<file path="src/rtl/qspi_pkg.sv">
// rtl/qspi_pkg.sv - shared command, opcode and engine-state types for the QSPI command engine
package qspi_pkg;

    typedef enum logic [1:0] {
        CMD_RESET   = 2'd0,
        CMD_POWERUP = 2'd1,
        CMD_READ    = 2'd2
    } cmd_t;

    localparam logic [7:0] OP_RESET     = 8'h66;
    localparam logic [7:0] OP_POWERUP   = 8'hAB;
    localparam logic [7:0] OP_READ_QUAD = 8'hEB;
    localparam logic [7:0] OP_READ_SPI  = 8'h0B;

    typedef enum logic [2:0] {
        ST_IDLE,
        ST_OPCODE,
        ST_ADDR,
        ST_DUMMY,
        ST_DATA,
        ST_DESELECT
    } eng_state_t;

endpackage

</file>
<file path="src/rtl/qspi_sck_gen.sv">
// rtl/qspi_sck_gen.sv - two-phase sck generator with drive/sample strobes at the end of phase 1
module qspi_sck_gen (
    input  logic clk,
    input  logic rst,
    input  logic en,
    output logic sck,
    output logic drive_stb,
    output logic sample_stb
);

    logic phase;

    always_ff @(posedge clk) begin
        if (rst || !en) begin
            phase <= 1'b0;
        end else begin
            phase <= ~phase;
        end
    end

    assign sck        = phase;
    // Both strobes fire on the edge that closes phase 1: io_in is captured and the next bit is launched.
    assign drive_stb  = en & phase;
    assign sample_stb = en & phase;

endmodule

</file>
<file path="src/rtl/qspi_cmd_engine.sv">
// rtl/qspi_cmd_engine.sv - QSPI opcode/address/dummy serializer and read-data deserializer
// Build option: QSPI_QUAD_EN selects quad-I/O read (0xEB); otherwise single-bit read (0x0B).
module qspi_cmd_engine
    import qspi_pkg::*;
#(
    parameter int ADDR_W     = 24,
    parameter int DUMMY      = 6,
    parameter int READ_BYTES = 4,
    parameter int CS_HIGH    = 2
) (
    input  logic              clk,
    input  logic              rst,
    input  cmd_t              cmd_in,
    input  logic              cmd_we,
    input  logic [ADDR_W-1:0] addr_in,
    output logic              busy,
    output logic              cmd_done,
    output logic              cnt_done,
    output logic [7:0]        rdata,
    output logic              rvalid,
    output logic              sck,
    output logic              cs_n,
    output logic [3:0]        io_out,
    output logic [3:0]        io_oe,
    input  logic [3:0]        io_in
);

    localparam int M_A     = (ADDR_W > 8 * READ_BYTES) ? ADDR_W : 8 * READ_BYTES;
    localparam int M_B     = (DUMMY > CS_HIGH) ? DUMMY : CS_HIGH;
    localparam int M_C     = (M_A > M_B) ? M_A : M_B;
    localparam int CNT_MAX = (M_C > 8) ? M_C : 8;
    localparam int CW      = $clog2(CNT_MAX + 1);

`ifdef QSPI_QUAD_EN
    localparam logic [7:0] OP_READ   = OP_READ_QUAD;
    localparam int         UW        = 4;
    localparam int         UPB       = 2;
    localparam logic [3:0] ADDR_OE   = 4'hF;
    localparam logic [3:0] DUMMY_OE  = 4'h0;
    localparam logic [3:0] DUMMY_OUT = 4'h0;
    localparam logic [3:0] DATA_OE   = 4'h0;
    localparam logic [3:0] DATA_OUT  = 4'h0;

    function automatic logic [3:0] addr_unit(input logic [ADDR_W-1:0] a);
        return a[ADDR_W-1 -: 4];
    endfunction
`else
    localparam logic [7:0] OP_READ   = OP_READ_SPI;
    localparam int         UW        = 1;
    localparam int         UPB       = 8;
    localparam logic [3:0] ADDR_OE   = 4'b1101;
    localparam logic [3:0] DUMMY_OE  = 4'b1101;
    localparam logic [3:0] DUMMY_OUT = 4'b1100;
    localparam logic [3:0] DATA_OE   = 4'b1100;
    localparam logic [3:0] DATA_OUT  = 4'b1100;

    function automatic logic [3:0] addr_unit(input logic [ADDR_W-1:0] a);
        return {3'b110, a[ADDR_W-1]};
    endfunction
`endif

    localparam int AW_UNITS   = ADDR_W / UW;
    localparam int DATA_UNITS = READ_BYTES * UPB;

    eng_state_t        state;
    cmd_t              cmd_q;
    logic [7:0]        op_sr;
    logic [7:0]        op_new;
    logic [ADDR_W-1:0] addr_sr;
    logic [CW-1:0]     cnt;
    logic [2:0]        sub;
    logic [7:0]        rx;
    logic [7:0]        rx_next;
    logic              drive_stb;
    logic              sample_stb;
    logic              enter_des;
    logic              pulse_done;

    qspi_sck_gen u_sck_gen (
        .clk        (clk),
        .rst        (rst),
        .en         (~cs_n),
        .sck        (sck),
        .drive_stb  (drive_stb),
        .sample_stb (sample_stb)
    );

`ifdef QSPI_QUAD_EN
    assign rx_next = {rx[3:0], io_in};
`else
    logic unused_io;
    assign unused_io = ^{io_in[3:2], io_in[0]};
    assign rx_next   = {rx[6:0], io_in[1]};
`endif

    always_comb begin
        case (cmd_in)
            CMD_RESET:   op_new = OP_RESET;
            CMD_POWERUP: op_new = OP_POWERUP;
            default:     op_new = OP_READ;
        endcase
    end

    // Deselect is entered after the last opcode bit (non-read) or the last data sample (read).
    always_comb begin
        enter_des = 1'b0;
        if (state == ST_OPCODE && drive_stb && cnt == '0 && cmd_q != CMD_READ) enter_des = 1'b1;
        if (state == ST_DATA && sample_stb && cnt == '0) enter_des = 1'b1;
        pulse_done = (enter_des && CS_HIGH == 1) || (state == ST_DESELECT && cnt == CW'(1));
    end

    always_ff @(posedge clk) begin
        if (rst) begin
            state    <= ST_IDLE;
            cmd_q    <= CMD_RESET;
            cs_n     <= 1'b1;
            busy     <= 1'b0;
            cmd_done <= 1'b0;
            cnt_done <= 1'b0;
            rdata    <= 8'h00;
            rvalid   <= 1'b0;
            io_out   <= 4'h0;
            io_oe    <= 4'h0;
            op_sr    <= 8'h00;
            addr_sr  <= '0;
            cnt      <= '0;
            sub      <= 3'd0;
            rx       <= 8'h00;
        end else begin
            rvalid   <= 1'b0;
            cmd_done <= pulse_done && cmd_q != CMD_READ;
            cnt_done <= pulse_done && cmd_q == CMD_READ;
            case (state)
                ST_IDLE: begin
                    if (cmd_we) begin
                        state   <= ST_OPCODE;
                        cmd_q   <= cmd_in;
                        addr_sr <= addr_in;
                        busy    <= 1'b1;
                        cs_n    <= 1'b0;
                        io_oe   <= 4'b1101;
                        io_out  <= {3'b110, op_new[7]};
                        op_sr   <= {op_new[6:0], 1'b0};
                        cnt     <= CW'(7);
                    end
                end
                ST_OPCODE: begin
                    if (drive_stb) begin
                        if (cnt != '0) begin
                            io_out <= {3'b110, op_sr[7]};
                            op_sr  <= {op_sr[6:0], 1'b0};
                            cnt    <= cnt - CW'(1);
                        end else if (cmd_q == CMD_READ) begin
                            state   <= ST_ADDR;
                            io_oe   <= ADDR_OE;
                            io_out  <= addr_unit(addr_sr);
                            addr_sr <= addr_sr << UW;
                            cnt     <= CW'(AW_UNITS - 1);
                        end
                    end
                end
                ST_ADDR: begin
                    if (drive_stb) begin
                        if (cnt != '0) begin
                            io_out  <= addr_unit(addr_sr);
                            addr_sr <= addr_sr << UW;
                            cnt     <= cnt - CW'(1);
                        end else if (DUMMY > 0) begin
                            state  <= ST_DUMMY;
                            io_oe  <= DUMMY_OE;
                            io_out <= DUMMY_OUT;
                            cnt    <= CW'(DUMMY - 1);
                        end else begin
                            state  <= ST_DATA;
                            io_oe  <= DATA_OE;
                            io_out <= DATA_OUT;
                            cnt    <= CW'(DATA_UNITS - 1);
                            sub    <= 3'd0;
                        end
                    end
                end
                ST_DUMMY: begin
                    if (drive_stb) begin
                        if (cnt != '0) begin
                            cnt <= cnt - CW'(1);
                        end else begin
                            state  <= ST_DATA;
                            io_oe  <= DATA_OE;
                            io_out <= DATA_OUT;
                            cnt    <= CW'(DATA_UNITS - 1);
                            sub    <= 3'd0;
                        end
                    end
                end
                ST_DATA: begin
                    if (sample_stb) begin
                        rx <= rx_next;
                        if (sub == 3'(UPB - 1)) begin
                            sub    <= 3'd0;
                            rdata  <= rx_next;
                            rvalid <= 1'b1;
                        end else begin
                            sub <= sub + 3'd1;
                        end
                        if (cnt != '0) cnt <= cnt - CW'(1);
                    end
                end
                ST_DESELECT: begin
                    if (cnt == '0) begin
                        state <= ST_IDLE;
                        busy  <= 1'b0;
                    end else begin
                        cnt <= cnt - CW'(1);
                    end
                end
                default: state <= ST_IDLE;
            endcase
            if (enter_des) begin
                state  <= ST_DESELECT;
                cs_n   <= 1'b1;
                io_oe  <= 4'h0;
                io_out <= 4'h0;
                cnt    <= CW'(CS_HIGH - 1);
            end
        end
    end

endmodule

</file>
<file path="config.mk">
export PLATFORM = ihp-sg13g2
export DESIGN_NAME = qspi_cmd_engine
export DESIGN_NICKNAME = d
export VERILOG_FILES = /design/src/rtl/qspi_pkg.sv /design/src/rtl/qspi_sck_gen.sv /design/src/rtl/qspi_cmd_engine.sv
export SDC_FILE = /design/constraint.sdc
export NUM_CORES = 1
export LEC_CHECK = 0
export BUFFER_PORTS_ARGS = -buffer_cell sg13g2_buf_4
export CORE_UTILIZATION = 63
export CTS_BUF_LIST = sg13g2_buf_2
export DETAILED_ROUTE_END_ITERATION = 6
export GPL_TIMING_DRIVEN = 0
export PLACE_DENSITY = 0.88
export SLEW_MARGIN = 10
export SYNTH_ARGS = -nofsm -noshare
export SYNTH_HDL_FRONTEND = slang
export SYNTH_SLANG_ARGS = --single-unit
</file>
<file path="constraint.sdc">
create_clock -name clk -period 2.1 [get_ports clk]
set_clock_uncertainty 0.05 [all_clocks]
set_input_delay 0.315 -clock clk [delete_from_list [all_inputs] [get_ports clk]]
set_output_delay 0.315 -clock clk [all_outputs]
set_load 0.02 [all_outputs]
</file>
==> Word level (Yosys, flattened, before mapping) <==
Index checks and enable logic that the tools add are counted.
{ "word_totals": {"out_inout_bits": 22, "inputBits": 33, "wordCells": 162, "reg_bits": 75} }
{ "classes": {"n_addsub": 2, "bitwise": 5, "n_mux": 63, "eq_ne": 39, "n_reduce_logical": 35} }
{ "op_table": {"columns": ["operator", "n"], "rows": [
  ["$mux 24", 6],
  ["$pmux 24 s3", 1],
  ["$mux 6", 11],
  ["$mux 4", 13],
  ["$mux 3", 14],
  ["$pmux 6 s6", 1],
  ["$pmux 4 s4", 2],
  ["$pmux 8 s2", 2],
  ["$ne 3x3->1 const B", 10],
  ["$reduce_and 9->1", 3],
  ["$ne 2x2->1 const B", 13],
  ["$mux 8", 3],
  ["$reduce_and 10->1", 2],
  ["$pmux 3 s6", 1],
  ["$reduce_and 7->1", 2],
  ["$reduce_bool 6->1", 2],
  ["$eq 3x3->1 const B", 3],
  ["$logic_and 1x1->1", 8],
  ["$reduce_and 4->1", 2],
  ["$mux 1", 7],
  ["$reduce_bool 7->1", 1],
  ["$eq 3x2->1 const B", 2],
  ["$eq 6x1->1 const B", 1],
  ["$logic_not 6->1", 1],
  ["other kinds (23)", 33]
]} }

==> Longest topological paths before layout <==
Gate-level depths: netlist (run 1).
{ "logic_depth": {"depth_word": 9, "depth_mapped": 9, "ltp_nobuf": 6} }

==> Modules after synthesis <==
From an unflattened synthesis (run 1), not the netlist that was laid out.
{ "unflattened": {"cells_unflattened": 433, "hier_area_um2": 7134.1} }
{ "by_module_without_submodules": {"columns": ["mod", "cells_each", "area_per_inst_um2", "seq_area_each_um2", "instances"], "rows": [
  ["qspi_cmd_engine", 427, 7037.9, 3380.2, 1],
  ["qspi_sck_gen", 6, 96.2, 49.0, 1]
]} }

==> Worst setup path before layout (run 1) <==
OpenSTA, ideal clock, no wires.
{ "synth_path": {"kind": "register -> register", "startpoint": "register cnt[1]", "endpoint": "register io_out[0]", "path_buffers": 1, "synth_period_minus_slack_ps": 1316, "setup_time_ps": 123, "t_required_ps": 1927, "arrival_ps": 1142, "slack_ps": 784, "stages_incl_launch_ff": 8, "cell_sequence": "dfrbpq_1 -> nor4_2 -> and2_1 -> buf_8 -> mux2_2 -> a221oi_1 -> and4_1 -> nor3_1"} }
{ "synth_via": {"elab_chain_len": 6, "word_cells_on_any_way": 16, "cone_classes": "2 x eq/ne; 7 x mux; 7 x reduce/logical"} }
{ "synth_rtl": {"columns": ["element", "line", "text"], "rows": [
  ["from (decl)", "qspi_cmd_engine.sv:70", "logic [CW-1:0] cnt;"],
  ["from (signal assigned)", "qspi_cmd_engine.sv:152", "cnt <= cnt - CW'(1);"],
  ["from (signal assigned)", "qspi_cmd_engine.sv:158", "cnt <= CW'(AW_UNITS - 1);"],
  ["from (signal assigned)", "qspi_cmd_engine.sv:167", "cnt <= cnt - CW'(1);"],
  ["$logic_not 6->1", "qspi_cmd_engine.sv:107, qspi_cmd_engine.sv:108", null],
  ["$logic_and 1x1->1 (2 in series)", "qspi_cmd_engine.sv:107", "if (state == ST_OPCODE && drive_stb && cnt == '0 && cmd_q != CMD_READ) enter_des = 1'b1;"],
  ["$mux 1", "qspi_cmd_engine.sv:107", null],
  ["$mux 1", "qspi_cmd_engine.sv:108", "if (state == ST_DATA && sample_stb && cnt == '0) enter_des = 1'b1;"],
  ["$reduce_or 2->1 (no line)", null, null],
  ["to (signal assigned)", "qspi_cmd_engine.sv:142", "io_out <= {3'b110, op_new[7]};"],
  ["to (signal assigned)", "qspi_cmd_engine.sv:150", "io_out <= {3'b110, op_sr[7]};"],
  ["to (signal assigned)", "qspi_cmd_engine.sv:156", "io_out <= addr_unit(addr_sr);"],
  ["to (decl)", "qspi_cmd_engine.sv:23", "output logic [3:0] io_out,"]
]} }
Parallel ways exist; a longest one is shown, timed or not. The select of a mux whose other input is x is not followed.
A chain may end at the register's enable or synchronous reset.

==> Worst setup path after layout (run 1) <==
{ "layout_path": {"startpoint": "register cnt[1]", "endpoint": "register addr_sr[14]"} }
{ "layout_via": {"elab_chain_len": 3, "word_cells_on_any_way": 4, "cone_classes": "2 x eq/ne; 2 x reduce/logical"} }
{ "layout_rtl": {"columns": ["element", "line", "text"], "rows": [
  ["$reduce_bool 6->1 (*)", "qspi_cmd_engine.sv:149, qspi_cmd_engine.sv:164", null],
  ["$ne 2x2->1 (no line)", null, null],
  ["$reduce_and 7->1 (no line) (*)", null, null],
  ["to (signal assigned)", "qspi_cmd_engine.sv:138", "addr_sr <= addr_in;"],
  ["to (signal assigned)", "qspi_cmd_engine.sv:157", "addr_sr <= addr_sr << UW;"],
  ["to (signal assigned)", "qspi_cmd_engine.sv:166", "addr_sr <= addr_sr << UW;"],
  ["to (decl)", "qspi_cmd_engine.sv:69", "logic [ADDR_W-1:0] addr_sr;"]
]} }
Mark *: on every way between the ends. The rest lies on a longest branch, timed or not.

==> results of run 1 <==
==> flip-flops by register name, summed over array words and instances (netlist names) <==
register and count:
state 3, cmd_q 2, io_out 2, rdata 8
cnt 6, io_oe 2, cs_n 1, rx 7
sub 3, cmd_done 1, u_sck_gen.sck 1, cnt_done 1
busy 1, rvalid 1, addr_sr 24, op_sr 7
==> worst min-delay path, cell delays in order <==
cell	delay, ns
buf_4	0.06
nand2_1	0.03
a21oi_1	0.05
==> metal layers <==
layer	part of all wire	global-route usage	vias to the layer above
Metal3	0.39	0.134	155
Metal1	-	-	1778
Metal5	0.0017	0	-
Metal4	0.066	0.00301	3
Metal2	0.54	0.265	1542
==> layout by cell type (no fill, tap or decap), types with 3 or more instances in the layout <==
| cell | netlist | final |
|---|---|---|
| dfrbpq_1 | 70 | 70 |
| tiehi | 1 | 70 |
| buf_4 | 7 | 55 |
| nand2_1 | 53 | 53 |
| nor2_1 | 49 | 49 |
| a21oi_1 | 41 | 41 |
| buf_1 | 10 | 35 |
| mux2_1 | 25 | 25 |
| nor2_2 | 23 | 23 |
| buf_2 | 5 | 22 |
| nor3_2 | 22 | 22 |
| o21ai_1 | 18 | 18 |
| inv_1 | 7 | 17 |
| nor2b_1 | 14 | 14 |
| nor3_1 | 14 | 14 |
| nand2b_1 | 10 | 10 |
| nand3_1 | 7 | 7 |
| a221oi_1 | 5 | 5 |
| nand3b_1 | 5 | 5 |
| buf_8 | 4 | 4 |
| a22oi_1 | 4 | 4 |
| or2_1 | 4 | 4 |
| a21o_1 | 4 | 4 |
| nand2_2 | 3 | 3 |
| nand4_1 | 3 | 3 |
| or3_1 | 3 | 3 |
==> layout make-up <==
cell class	instances	area [µm²]	share of cell area
multi-input combinational	322	3330	0.377
sequential	70	3430	0.388
clock inverter	10	54.4	0.00616
buffer	29	419	0.0474
timing repair buffer	73	878	0.0993
tie	72	523	0.0591
clock buffer	17	154	0.0174
inverter	9	52.6	0.00595
==> kinds of logic (layout without fill, tap and decap cells) <==
kind of cell / after synthesis / count (layout) / share of synthesized area
other cells: 2 / 72 / 0.00200
mux: 26 / 26 / 0.0653
buf+inv: 38 / 138 / 0.0651
flops: 70 / 70 / 0.473
simple gates: 220 / 220 / 0.290
compound gates: 76 / 76 / 0.105
==> metrics by stage <==
step	utilization	power, mW	setup WS (ns)
floorplan	-	2.27	0.784
global placement	0.750	2.37	0.662
detailed placement	0.766	2.41	0.185
CTS	0.784	2.87	0.171
global route	0.784	2.98	0.0770
finish	0.784	2.86	0.174
==> how the worst max path moves through the flow <==
stage	slack, ns	end	cells after the start	from
CTS	0.17	addr_sr[5]	11	cnt[1]
detailed placement	0.19	addr_sr[5]	11	cnt[1]
global placement	0.66	io_out[0]	7	cnt[1]
floorplan	0.78	io_out[0]	7	cnt[1]
global route	0.08	addr_sr[5]	11	cnt[1]
finish	0.17	addr_sr[14]	11	cnt[1]
==> power breakdown <==
part / internal [mW] / switching [mW] / total (mW)
sequential: 1.89 / 0.0381 / 1.93
combinational: 0.223 / 0.231 / 0.454
clock: 0.172 / 0.313 / 0.484
==> reports/metrics.yaml, run 1 <==
sta:
  worst_pin_slew_ns: 0.306
  drv_fanout: 1
  hold_ws_ns: 0.116
  rsz0062_at_grt: "no"
  finalHoldViolations: 0
  slew_headroom: 0.878
  fmax_mhz: 519
  post-route-period-util: 0.917
  setup_viol: 0
  finalCriticalPeriod_ns: 1.93
  tns_ns: 0
  slew_viol_final: 0
worst_setup_path:
  critPathKind: "reg2reg"
  r2r_cells: 11
  r2r-end: "addr_sr[14]"
  critPathCaptureType: "register"
  worstPathCellList: "nor4_2 -> and2_1 -> buf_8 -> buf_1 -> a21o_2 -> a21o_2 -> buf_8 -> buf_16 -> buf_1 -> nor2_2 -> nor3_2"
  cp_top_family: "buffers and inverters"
  crit_required_ns: 2.24
  max_stage_delay_ns: 0.24
  crit_arrival_ns: 2.07
  rr_startpoint: "cnt[1]"
  timing.critical_path.from_type: "register"
  crit_buf_inv: 5
  critical_path.max_fanout: 8
  slowest_stage: "nor4_2"
  r2r_slack_ns: 0.17
placed_design:
  dpl_cell_area_um2: 8630
  dp_hpwl_um: 10700
  place_inst: 575
  gp_congestion: 0.480
  port_buffers: 48
cts:
  path_clk_slew_ns: 0.06
  ctsHoldBuffers: 0
  ctsResizeCount: 0
  root_buffer: "buf_2"
  postCtsSetupBuffers: 0
  cts.htree.levels: 4
  cts_buffers: 17
  cts_tree: "done"
  clock_latency_ns: 0.33
  clock_sinks: 70
  clock_path_buffers: 2
die:
  coreArea_um2: 11300
  dieWidth_um: 142
  taps: 0
  initial_utilization: 0.643
  die_h_um: 142
  die-area_um2: 20200
  io_pins: 55
  rows: 28
power_and_ir_drop:
  irDropWorstVdd_mv: 4.65
  power_density_nw_per_um2: 324
  power_leakage_nw: 205
synth:
  synth_common_cells: "70 x dfrbpq_1, 53 x nand2_1, 49 x nor2_1, 41 x a21oi_1, 25 x mux2_1"
  synth_seq_cells: 70
  yosys_warnings: 1
  synth_seq_area_share: 0.473
  yosys.area.top_type_share: 0.473
  yosysTopAreaCell: "dfrbpq_1"
  yosys.cell_count.top_type: "dfrbpq_1"
  avgSynthCellArea_um2: 16.8
  synth_ff_type: "dfrbpq_1"
  synthTopCellsByArea: "dfrbpq_1 47%, mux2_1 6.3%, nand2_1 5.3%, a21oi_1 5.1%, nor3_2 5.0%"
  synthesis.area_um2: 7250
  synth_cell_types: 41
  syn-instance-count: 432
finish:
  layout.cells.non_filler: 602
  num-fill-cells: 485
  finalInstanceArea_um2: 8840
  area_growth_pct: 22.0
  drive_gt1_frac: 0.238
  fin_nets: 627
  antenna_cells: 0
run:
  maxCapViolCount: 0
route:
  drt-initial-drc-count: 203
  dr_total_vias: 3478
  dr_wl_metal3_um: 5300
  drc: 0
  metal4_length_um: 896
  ant_nets: 0
  wl_metal2_um: 7310
  drt-wirelength-per-cell_um: 22.5
  viasPerCell: 5.78
  dr.pass1.iters: 4
  wirelength_um: 13500
min_path:
  min_to: "rdata[0]"
  holdCritPathClass: "in2reg"
  min_path_cells: 3
  hold_start: "io_in[1]"
grt:
  grt_pass1_wl_um: 21900
  grt_max_degree: 17
  grt_overflow: 0
  grt_pass1_vias: 3435
  track_usage: 0.0964
  antenna_found_initial: 0
run_status:
  violations: "fanout limit"
  status: "finished with violations"
No activity file was read; power rests on OpenSTA's default activity.
==> inputs of run 2 (changes only) <==
ABC_AREA = 1   (was unset)
clock period = 2.35 ns   (was 2.1 ns; I/O delays follow)
==> run 2 against run 1 <==
The flow still finishes with violations (fanout limit). Synthesized area decreased by 4.5%. Global-route usage decreased by 0.24 points. Critical endpoint is now addr_sr[16]. Routed wire length decreased by 3.5%. Clock power decreased by 10%. Power increased by 53%. Flip-flop and latch count unchanged. Die area decreased by 3.4%. Sequential share of layout area increased by 1.6 points.
==> reports/metrics.yaml, run 2 <==
run_status:
  status: "finished with violations"
  violations: "fanout limit"
min_path:
  min_path_cells: 3  # unchanged
  holdCritPathClass: "in2reg"
die:
  coreArea_um2: 10600  # -5.7%
  die-area_um2: 19500  # -3.4%
  rows: 27  # -3.6%
  initial_utilization: 0.651  # +0.00844
  taps: 0  # unchanged
  dieWidth_um: 140  # -1.7%
  io_pins: 55  # unchanged
  die_h_um: 140  # -1.7%
sta:
  tns_ns: 0  # unchanged
  slew_headroom: 0.887  # +0.00873
  slew_viol_final: 0  # unchanged
  worst_pin_slew_ns: 0.284  # -0.0219 ns
  fmax_mhz: 535  # +3.0%
  drv_fanout: 1  # unchanged
  finalCriticalPeriod_ns: 1.87  # -0.0564 ns
  rsz0062_at_grt: "no"
  finalHoldViolations: 0  # unchanged
  setup_viol: 0  # unchanged
  post-route-period-util: 0.796  # -0.122
  worst_slack_ns: 0.480  # +0.306 ns
worst_setup_path:
  critPathCaptureType: "register"
  crit_required_ns: 2.50  # +0.26 ns
  critical_path.max_fanout: 8  # unchanged
  critPathKind: "reg2reg"
  crit_arrival_ns: 2.02  # -0.05 ns
  timing.critical_path.from_type: "register"
  r2r_cells: 13  # +2
  r2r_slack_ns: 0.48  # +0.31 ns
placed_design:
  dp_hpwl_um: 10300  # -3.5%
  gp_congestion: 0.499  # +3.9%
  place_ws_ns: 0.528  # +0.342 ns
  port_buffers: 49  # +2.1%
power_and_ir_drop:
  power_density_nw_per_um2: 514  # +59%
  irDropWorstVdd_mv: 5.55  # +19%
  power_leakage_nw: 184  # -10%
route:
  drc: 0  # unchanged
  drt-wirelength-per-cell_um: 19.8  # -12%
  dr.pass1.iters: 5  # +1
  dr_total_vias: 3629  # +4.3%
  wirelength_um: 13100  # -3.5%
  drt-initial-drc-count: 205  # +0.99%
  viasPerCell: 5.52  # -4.5%
  ant_nets: 0  # unchanged
cts:
  clock_sinks: 70  # unchanged
  clock_path_buffers: 2  # unchanged
  root_buffer: "buf_2"
  cts_buffers: 17  # unchanged
  path_clk_slew_ns: 0.07  # about the same
  cts_tree: "done"
  ctsHoldBuffers: 0  # unchanged
  clock_latency_ns: 0.34  # about the same
  ctsResizeCount: 0  # unchanged
  cts.htree.levels: 4  # unchanged
  postCtsSetupBuffers: 0  # unchanged
synth:
  yosys_warnings: 1  # unchanged
  yosys.cell_count.top_type: "nand2_1"
  synth_common_cells: "86 x nand2_1, 70 x dfrbpq_1, 62 x a21oi_1, 61 x nor2_1"
  synth_seq_area_share: 0.495  # +0.0223
  yosys.area.top_type_share: 0.495  # +0.0223
  yosysTopAreaCell: "dfrbpq_1"
  syn-instance-count: 491  # +14%
  synth_cell_types: 23  # -44%
  synth_ff_type: "dfrbpq_1"
  synthesis.area_um2: 6920  # -4.5%
  synthTopCellsByArea: "dfrbpq_1 50%, nand2_1 9.0%, a21oi_1 8.1%, nor2_1 6.4%, nand3_1 4.8%"
  synth_seq_cells: 70  # unchanged
  avgSynthCellArea_um2: 14.1  # -16%
run:
  maxCapViolCount: 0  # unchanged
grt:
  grt_pass1_vias: 3414  # -0.61%
  track_usage: 0.0941  # -0.00238
  grt_overflow: 0  # unchanged
  grt_max_degree: 17  # unchanged
  grt_pass1_wl_um: 20900  # -4.4%
  antenna_found_initial: 0  # unchanged
finish:
  drive_gt1_frac: 0.158  # -0.0795
  area_growth_pct: 22.8
  largest_reg_flops: 24  # unchanged
  num-fill-cells: 455  # -6.2%
  top_regs: "addr_sr x24, rdata x8"
  regMostFlops: "addr_sr"
  final_cell_mix: "86 x nand2_1, 70 x dfrbpq_1, 70 x tiehi"
  final_common_cell: "nand2_1"
  postLayoutCoreUtil: 0.800  # +0.0157
  fin_nets: 683  # +8.9%
  antenna_cells: 0  # unchanged
[run 2: changes by cell type after synthesis, sizes merged, moves of 5 or more]
cell / delta
nand3: +30
inv: +30
a21o: -6
nand2: +33
a221oi: -5
nor3: -24
nor2b: +17
a21oi: +19
nor2: +13
nand2b: -6
o21ai: +9
mux2: -26
[run 2: cell families after synthesis]
group	Yosys count	synth area share
AOI/OAI and AO/OA	90	0.118
DFF	70	0.495
and+or+nand+nor	263	0.314
buffers and inverters	64	0.0661
other	2	0.00210
xor gates and xnor gates	2	0.00419
[run 2: final timing paths]
path                  start             to
setup / recovery   state[2]    addr_sr[16]
hold / removal    cmd_in[0]       cmd_q[0]
setup reg to reg   state[2]    addr_sr[16]
hold reg to reg        cs_n  u_sck_gen.sck
[run 2: critical path, stage by stage (launching register included)]
cell and delay, ns:
dfrbpq_1 0.27, nor2_2 0.08, nand2_2 0.09, inv_2 0.05
buf_1 0.15, nand2_1 0.12, nand2_1 0.09, nor2_2 0.16
and2_1 0.15, buf_8 0.09, buf_8 0.07, buf_1 0.23
nor2_2 0.07, nor2_1 0.07
[run 2: layer usage]
layer	up-vias	wire (µm)	GRT usage
Metal1	1879	-	-
Metal2	1587	7140	0.258
Metal3	159	5170	0.132
Metal4	4	723	0.00215
Metal5	-	15	0
[run 2: through the flow]
stage	instance area, µm²	total power [mW]	std cells	hold WS (ns)
6_report	8500	4.37	658	0.181
5_1_grt	8500	4.65	658	0.141
4_1_cts	8500	4.36	658	0.172
3_5_place_dp	8290	3.94	631	0.221
3_3_place_gp	8140	3.79	610	0.212
2_1_floorplan	7430	3.43	561	0.205
[run 2: area by class of cell]
class / instances / area [µm²] / area share
Clock inverter: 10 / 54.4 / 0.00640
Multi-Input combinational cell: 355 / 3020 / 0.355
Tie cell: 72 / 523 / 0.0615
Inverter: 39 / 216 / 0.0254
Sequential cell: 70 / 3430 / 0.403
Clock buffer: 17 / 154 / 0.0181
Buffer: 25 / 241 / 0.0284
Timing Repair Buffer: 70 / 864 / 0.102
[run 2: report_power, final]
group | switching [mW] | internal (mW) | total (mW)
registers | 0.117 | 1.99 | 2.10
clock network | 0.281 | 0.153 | 0.434
logic | 1.11 | 0.728 | 1.84
==> inputs of run 3 (changes only) <==
ABC_AREA = 0   (was 1)
CORE_UTILIZATION = 54   (was 63)
PLACE_DENSITY = 0.8   (was 0.88)
clock period = 1.65 ns   (was 2.35 ns; I/O delays follow)
==> run 3 against run 2 <==
Die area increased by 16%. Sequential power increased by 17%. Core utilization decreased by 11 points. Sequential share of layout area decreased by 2.4 points. Clock power increased by 42%. Non-clock buffer count increased by 23. Combinational power decreased by 67%. Routed wire length up 4.8%. Global-route usage down 0.96 points. Count of clock-buffer cells in the layout is the same. The run still ends with fanout limit unresolved. Setup slack lost 0.38 ns. Design area increased by 6.4%. Critical endpoint is now addr_sr[22].
==> reports/metrics.yaml, run 3 (synthesis gave the netlist of run 1 again) <==
grt:
  grt_pass1_wl_um: 21700  # +4.0%
  grt_overflow: 0  # unchanged
  grt_pass1_vias: 3474  # +1.8%
  antenna_found_initial: 0  # unchanged
  track_usage: 0.0845  # -0.00957
  grt_max_degree: 17  # unchanged
finish:
  multi_input_area_um2: 3340  # +11%
  area_growth_pct: 24.8
  fin_nets: 643  # -5.9%
  largest_reg_flops: 24  # unchanged
  postLayoutCoreUtil: 0.693  # -0.107
  num-fill-cells: 649  # +43%
  antenna_cells: 0  # unchanged
  drive_gt1_frac: 0.259  # +0.101
  regMostFlops: "addr_sr"
  final_cell_mix: "70 x tiehi, 67 x dfrbpq_1, 58 x buf_4"
  final_common_cell: "tiehi"
  register_area_um2: 3430  # +0.16%
  top_regs: "addr_sr x24, rdata x8"
route:
  drt-wirelength-per-cell_um: 22.1  # +12%
  drc: 0  # unchanged
  dr_wl_metal3_um: 5420  # +4.7%
  dr.pass1.iters: 4  # -1
  drt-initial-drc-count: 201  # -2.0%
  wirelength_um: 13700  # +4.8%
  dr_total_vias: 3407  # -6.1%
  viasPerCell: 5.51  # about the same
  metal4_length_um: 547  # -24%
  ant_nets: 0  # unchanged
  wl_metal2_um: 7690  # +7.7%
run_status:
  violations: "fanout limit"
  status: "finished with violations"
worst_setup_path:
  slowest_stage: "dfrbpq_2"
  crit_required_ns: 1.80  # -0.70 ns
  max_stage_delay_ns: 0.21  # -0.06 ns
  critPathKind: "reg2reg"
  critical_path.max_fanout: 8  # unchanged
  cp_top_family: "simple AND/OR/NAND/NOR gates"
  cp_common_cell: "buf_8"
  critPathCaptureType: "register"
  worstPathCellList: "nor4_2 -> and2_1 -> buf_8 -> buf_4 -> a21o_2 -> a21o_2 -> buf_8 -> buf_16 -> buf_8 -> nor2_2 -> nor3_2"
  timing.critical_path.from_type: "register"
  crit_arrival_ns: 1.70  # -0.32 ns
  crit_buf_inv: 5  # unchanged
die:
  taps: 0  # unchanged
  initial_utilization: 0.555  # -0.0963
  die_h_um: 151  # +7.9%
  io_pins: 55  # unchanged
  rows: 30  # +11%
  coreArea_um2: 13100  # +23%
  die-area_um2: 22800  # +16%
  dieWidth_um: 151  # +7.9%
sta:
  setup_viol: 0  # unchanged
  tns_ns: 0  # unchanged
  fmax_mhz: 644  # +20%
  finalCriticalPeriod_ns: 1.55  # -0.317 ns
  finalHoldViolations: 0  # unchanged
  worst_pin_slew_ns: 0.268  # -0.0157 ns
  slew_viol_final: 0  # unchanged
  post-route-period-util: 0.941  # +0.145
  slew_headroom: 0.893  # +0.00627
  hold_ws_ns: 0.0456  # -0.136 ns
  worst_slack_ns: 0.0972  # -0.383 ns
  drv_fanout: 1  # unchanged
power_and_ir_drop:
  power_leakage_nw: 301  # +64%
  power_density_nw_per_um2: 407  # -21%
  finalPower_mw: 3.68  # -16%
  irDropWorstVdd_mv: 4.15  # -25%
cts:
  cts_buffers: 17  # unchanged
  clock_sinks: 70  # unchanged
  clock_latency_ns: 0.33  # about the same
  clock_path_buffers: 2  # unchanged
  cts_tree: "done"
  root_buffer: "buf_2"
  path_clk_slew_ns: 0.06  # about the same
  cts.htree.levels: 4  # unchanged
placed_design:
  dp_hpwl_um: 10600  # +2.3%
  gp_congestion: 0.483  # -3.3%
  port_buffers: 48  # -2.0%
  place_ws_ns: -0.245  # -0.773 ns
min_path:
  holdCritPathClass: "in2reg"
run:
  maxCapViolCount: 0  # unchanged
==> run 3: final timing paths <==
path,start,endpoint,slack (ns),depth (start not counted)
hold / removal,io_in[1],rdata[0],0.05,3
setup / recovery,cnt[4],addr_sr[22],0.1,11
setup reg to reg,cnt[4],addr_sr[22],0.1,11
hold reg to reg,rx[6],rdata[7],0.25,2
==> run 3: timing repair <==
item                                    CTS  global route
setup buffers                             2            13
hold endpoints to repair                  0             1
endpoints found under the setup margin   34            42
hold buffers                              0             1
pin swaps                                 5             3
resized for setup                        11            13
==> run 3: power by group <==
group	internal, mW	switching, mW
clock network	0.218	0.396
logic	0.313	0.301
registers	2.40	0.0460
total	2.94	0.743
==> run 3: through the flow <==
step	std cells	area [µm²]
5_1_grt	618	9050
2_1_floorplan	502	7760
3_3_place_gp	550	8450
4_1_cts	604	8890
6_report	618	9050
3_5_place_dp	575	8630
==> run 3: layout make-up <==
type,instances,area share
clock inverter,10,0.00602
multi-input combinational,322,0.369
clock buffer,17,0.0170
timing repair buffer,89,0.118
buffer,29,0.0463
inverter,9,0.00582
sequential,70,0.380
tie,72,0.0578
==> run 3: worst min-delay path: cells and delay by family <==
family / cells / cell delay, ns
and+or+nand+nor: 1 / 0.03
buffers and inverters: 1 / 0.06
AOI/OAI and AO/OA: 1 / 0.05
==> run 3: routing by layer <==
| layer | part of all wire | GRT usage | up-vias |
|---|---|---|---|
| Metal5 | 0.0014 | 0 | - |
| Metal4 | 0.040 | 0.00244 | 5 |
| Metal3 | 0.40 | 0.122 | 94 |
| Metal2 | 0.56 | 0.225 | 1493 |
| Metal1 | - | - | 1815 |
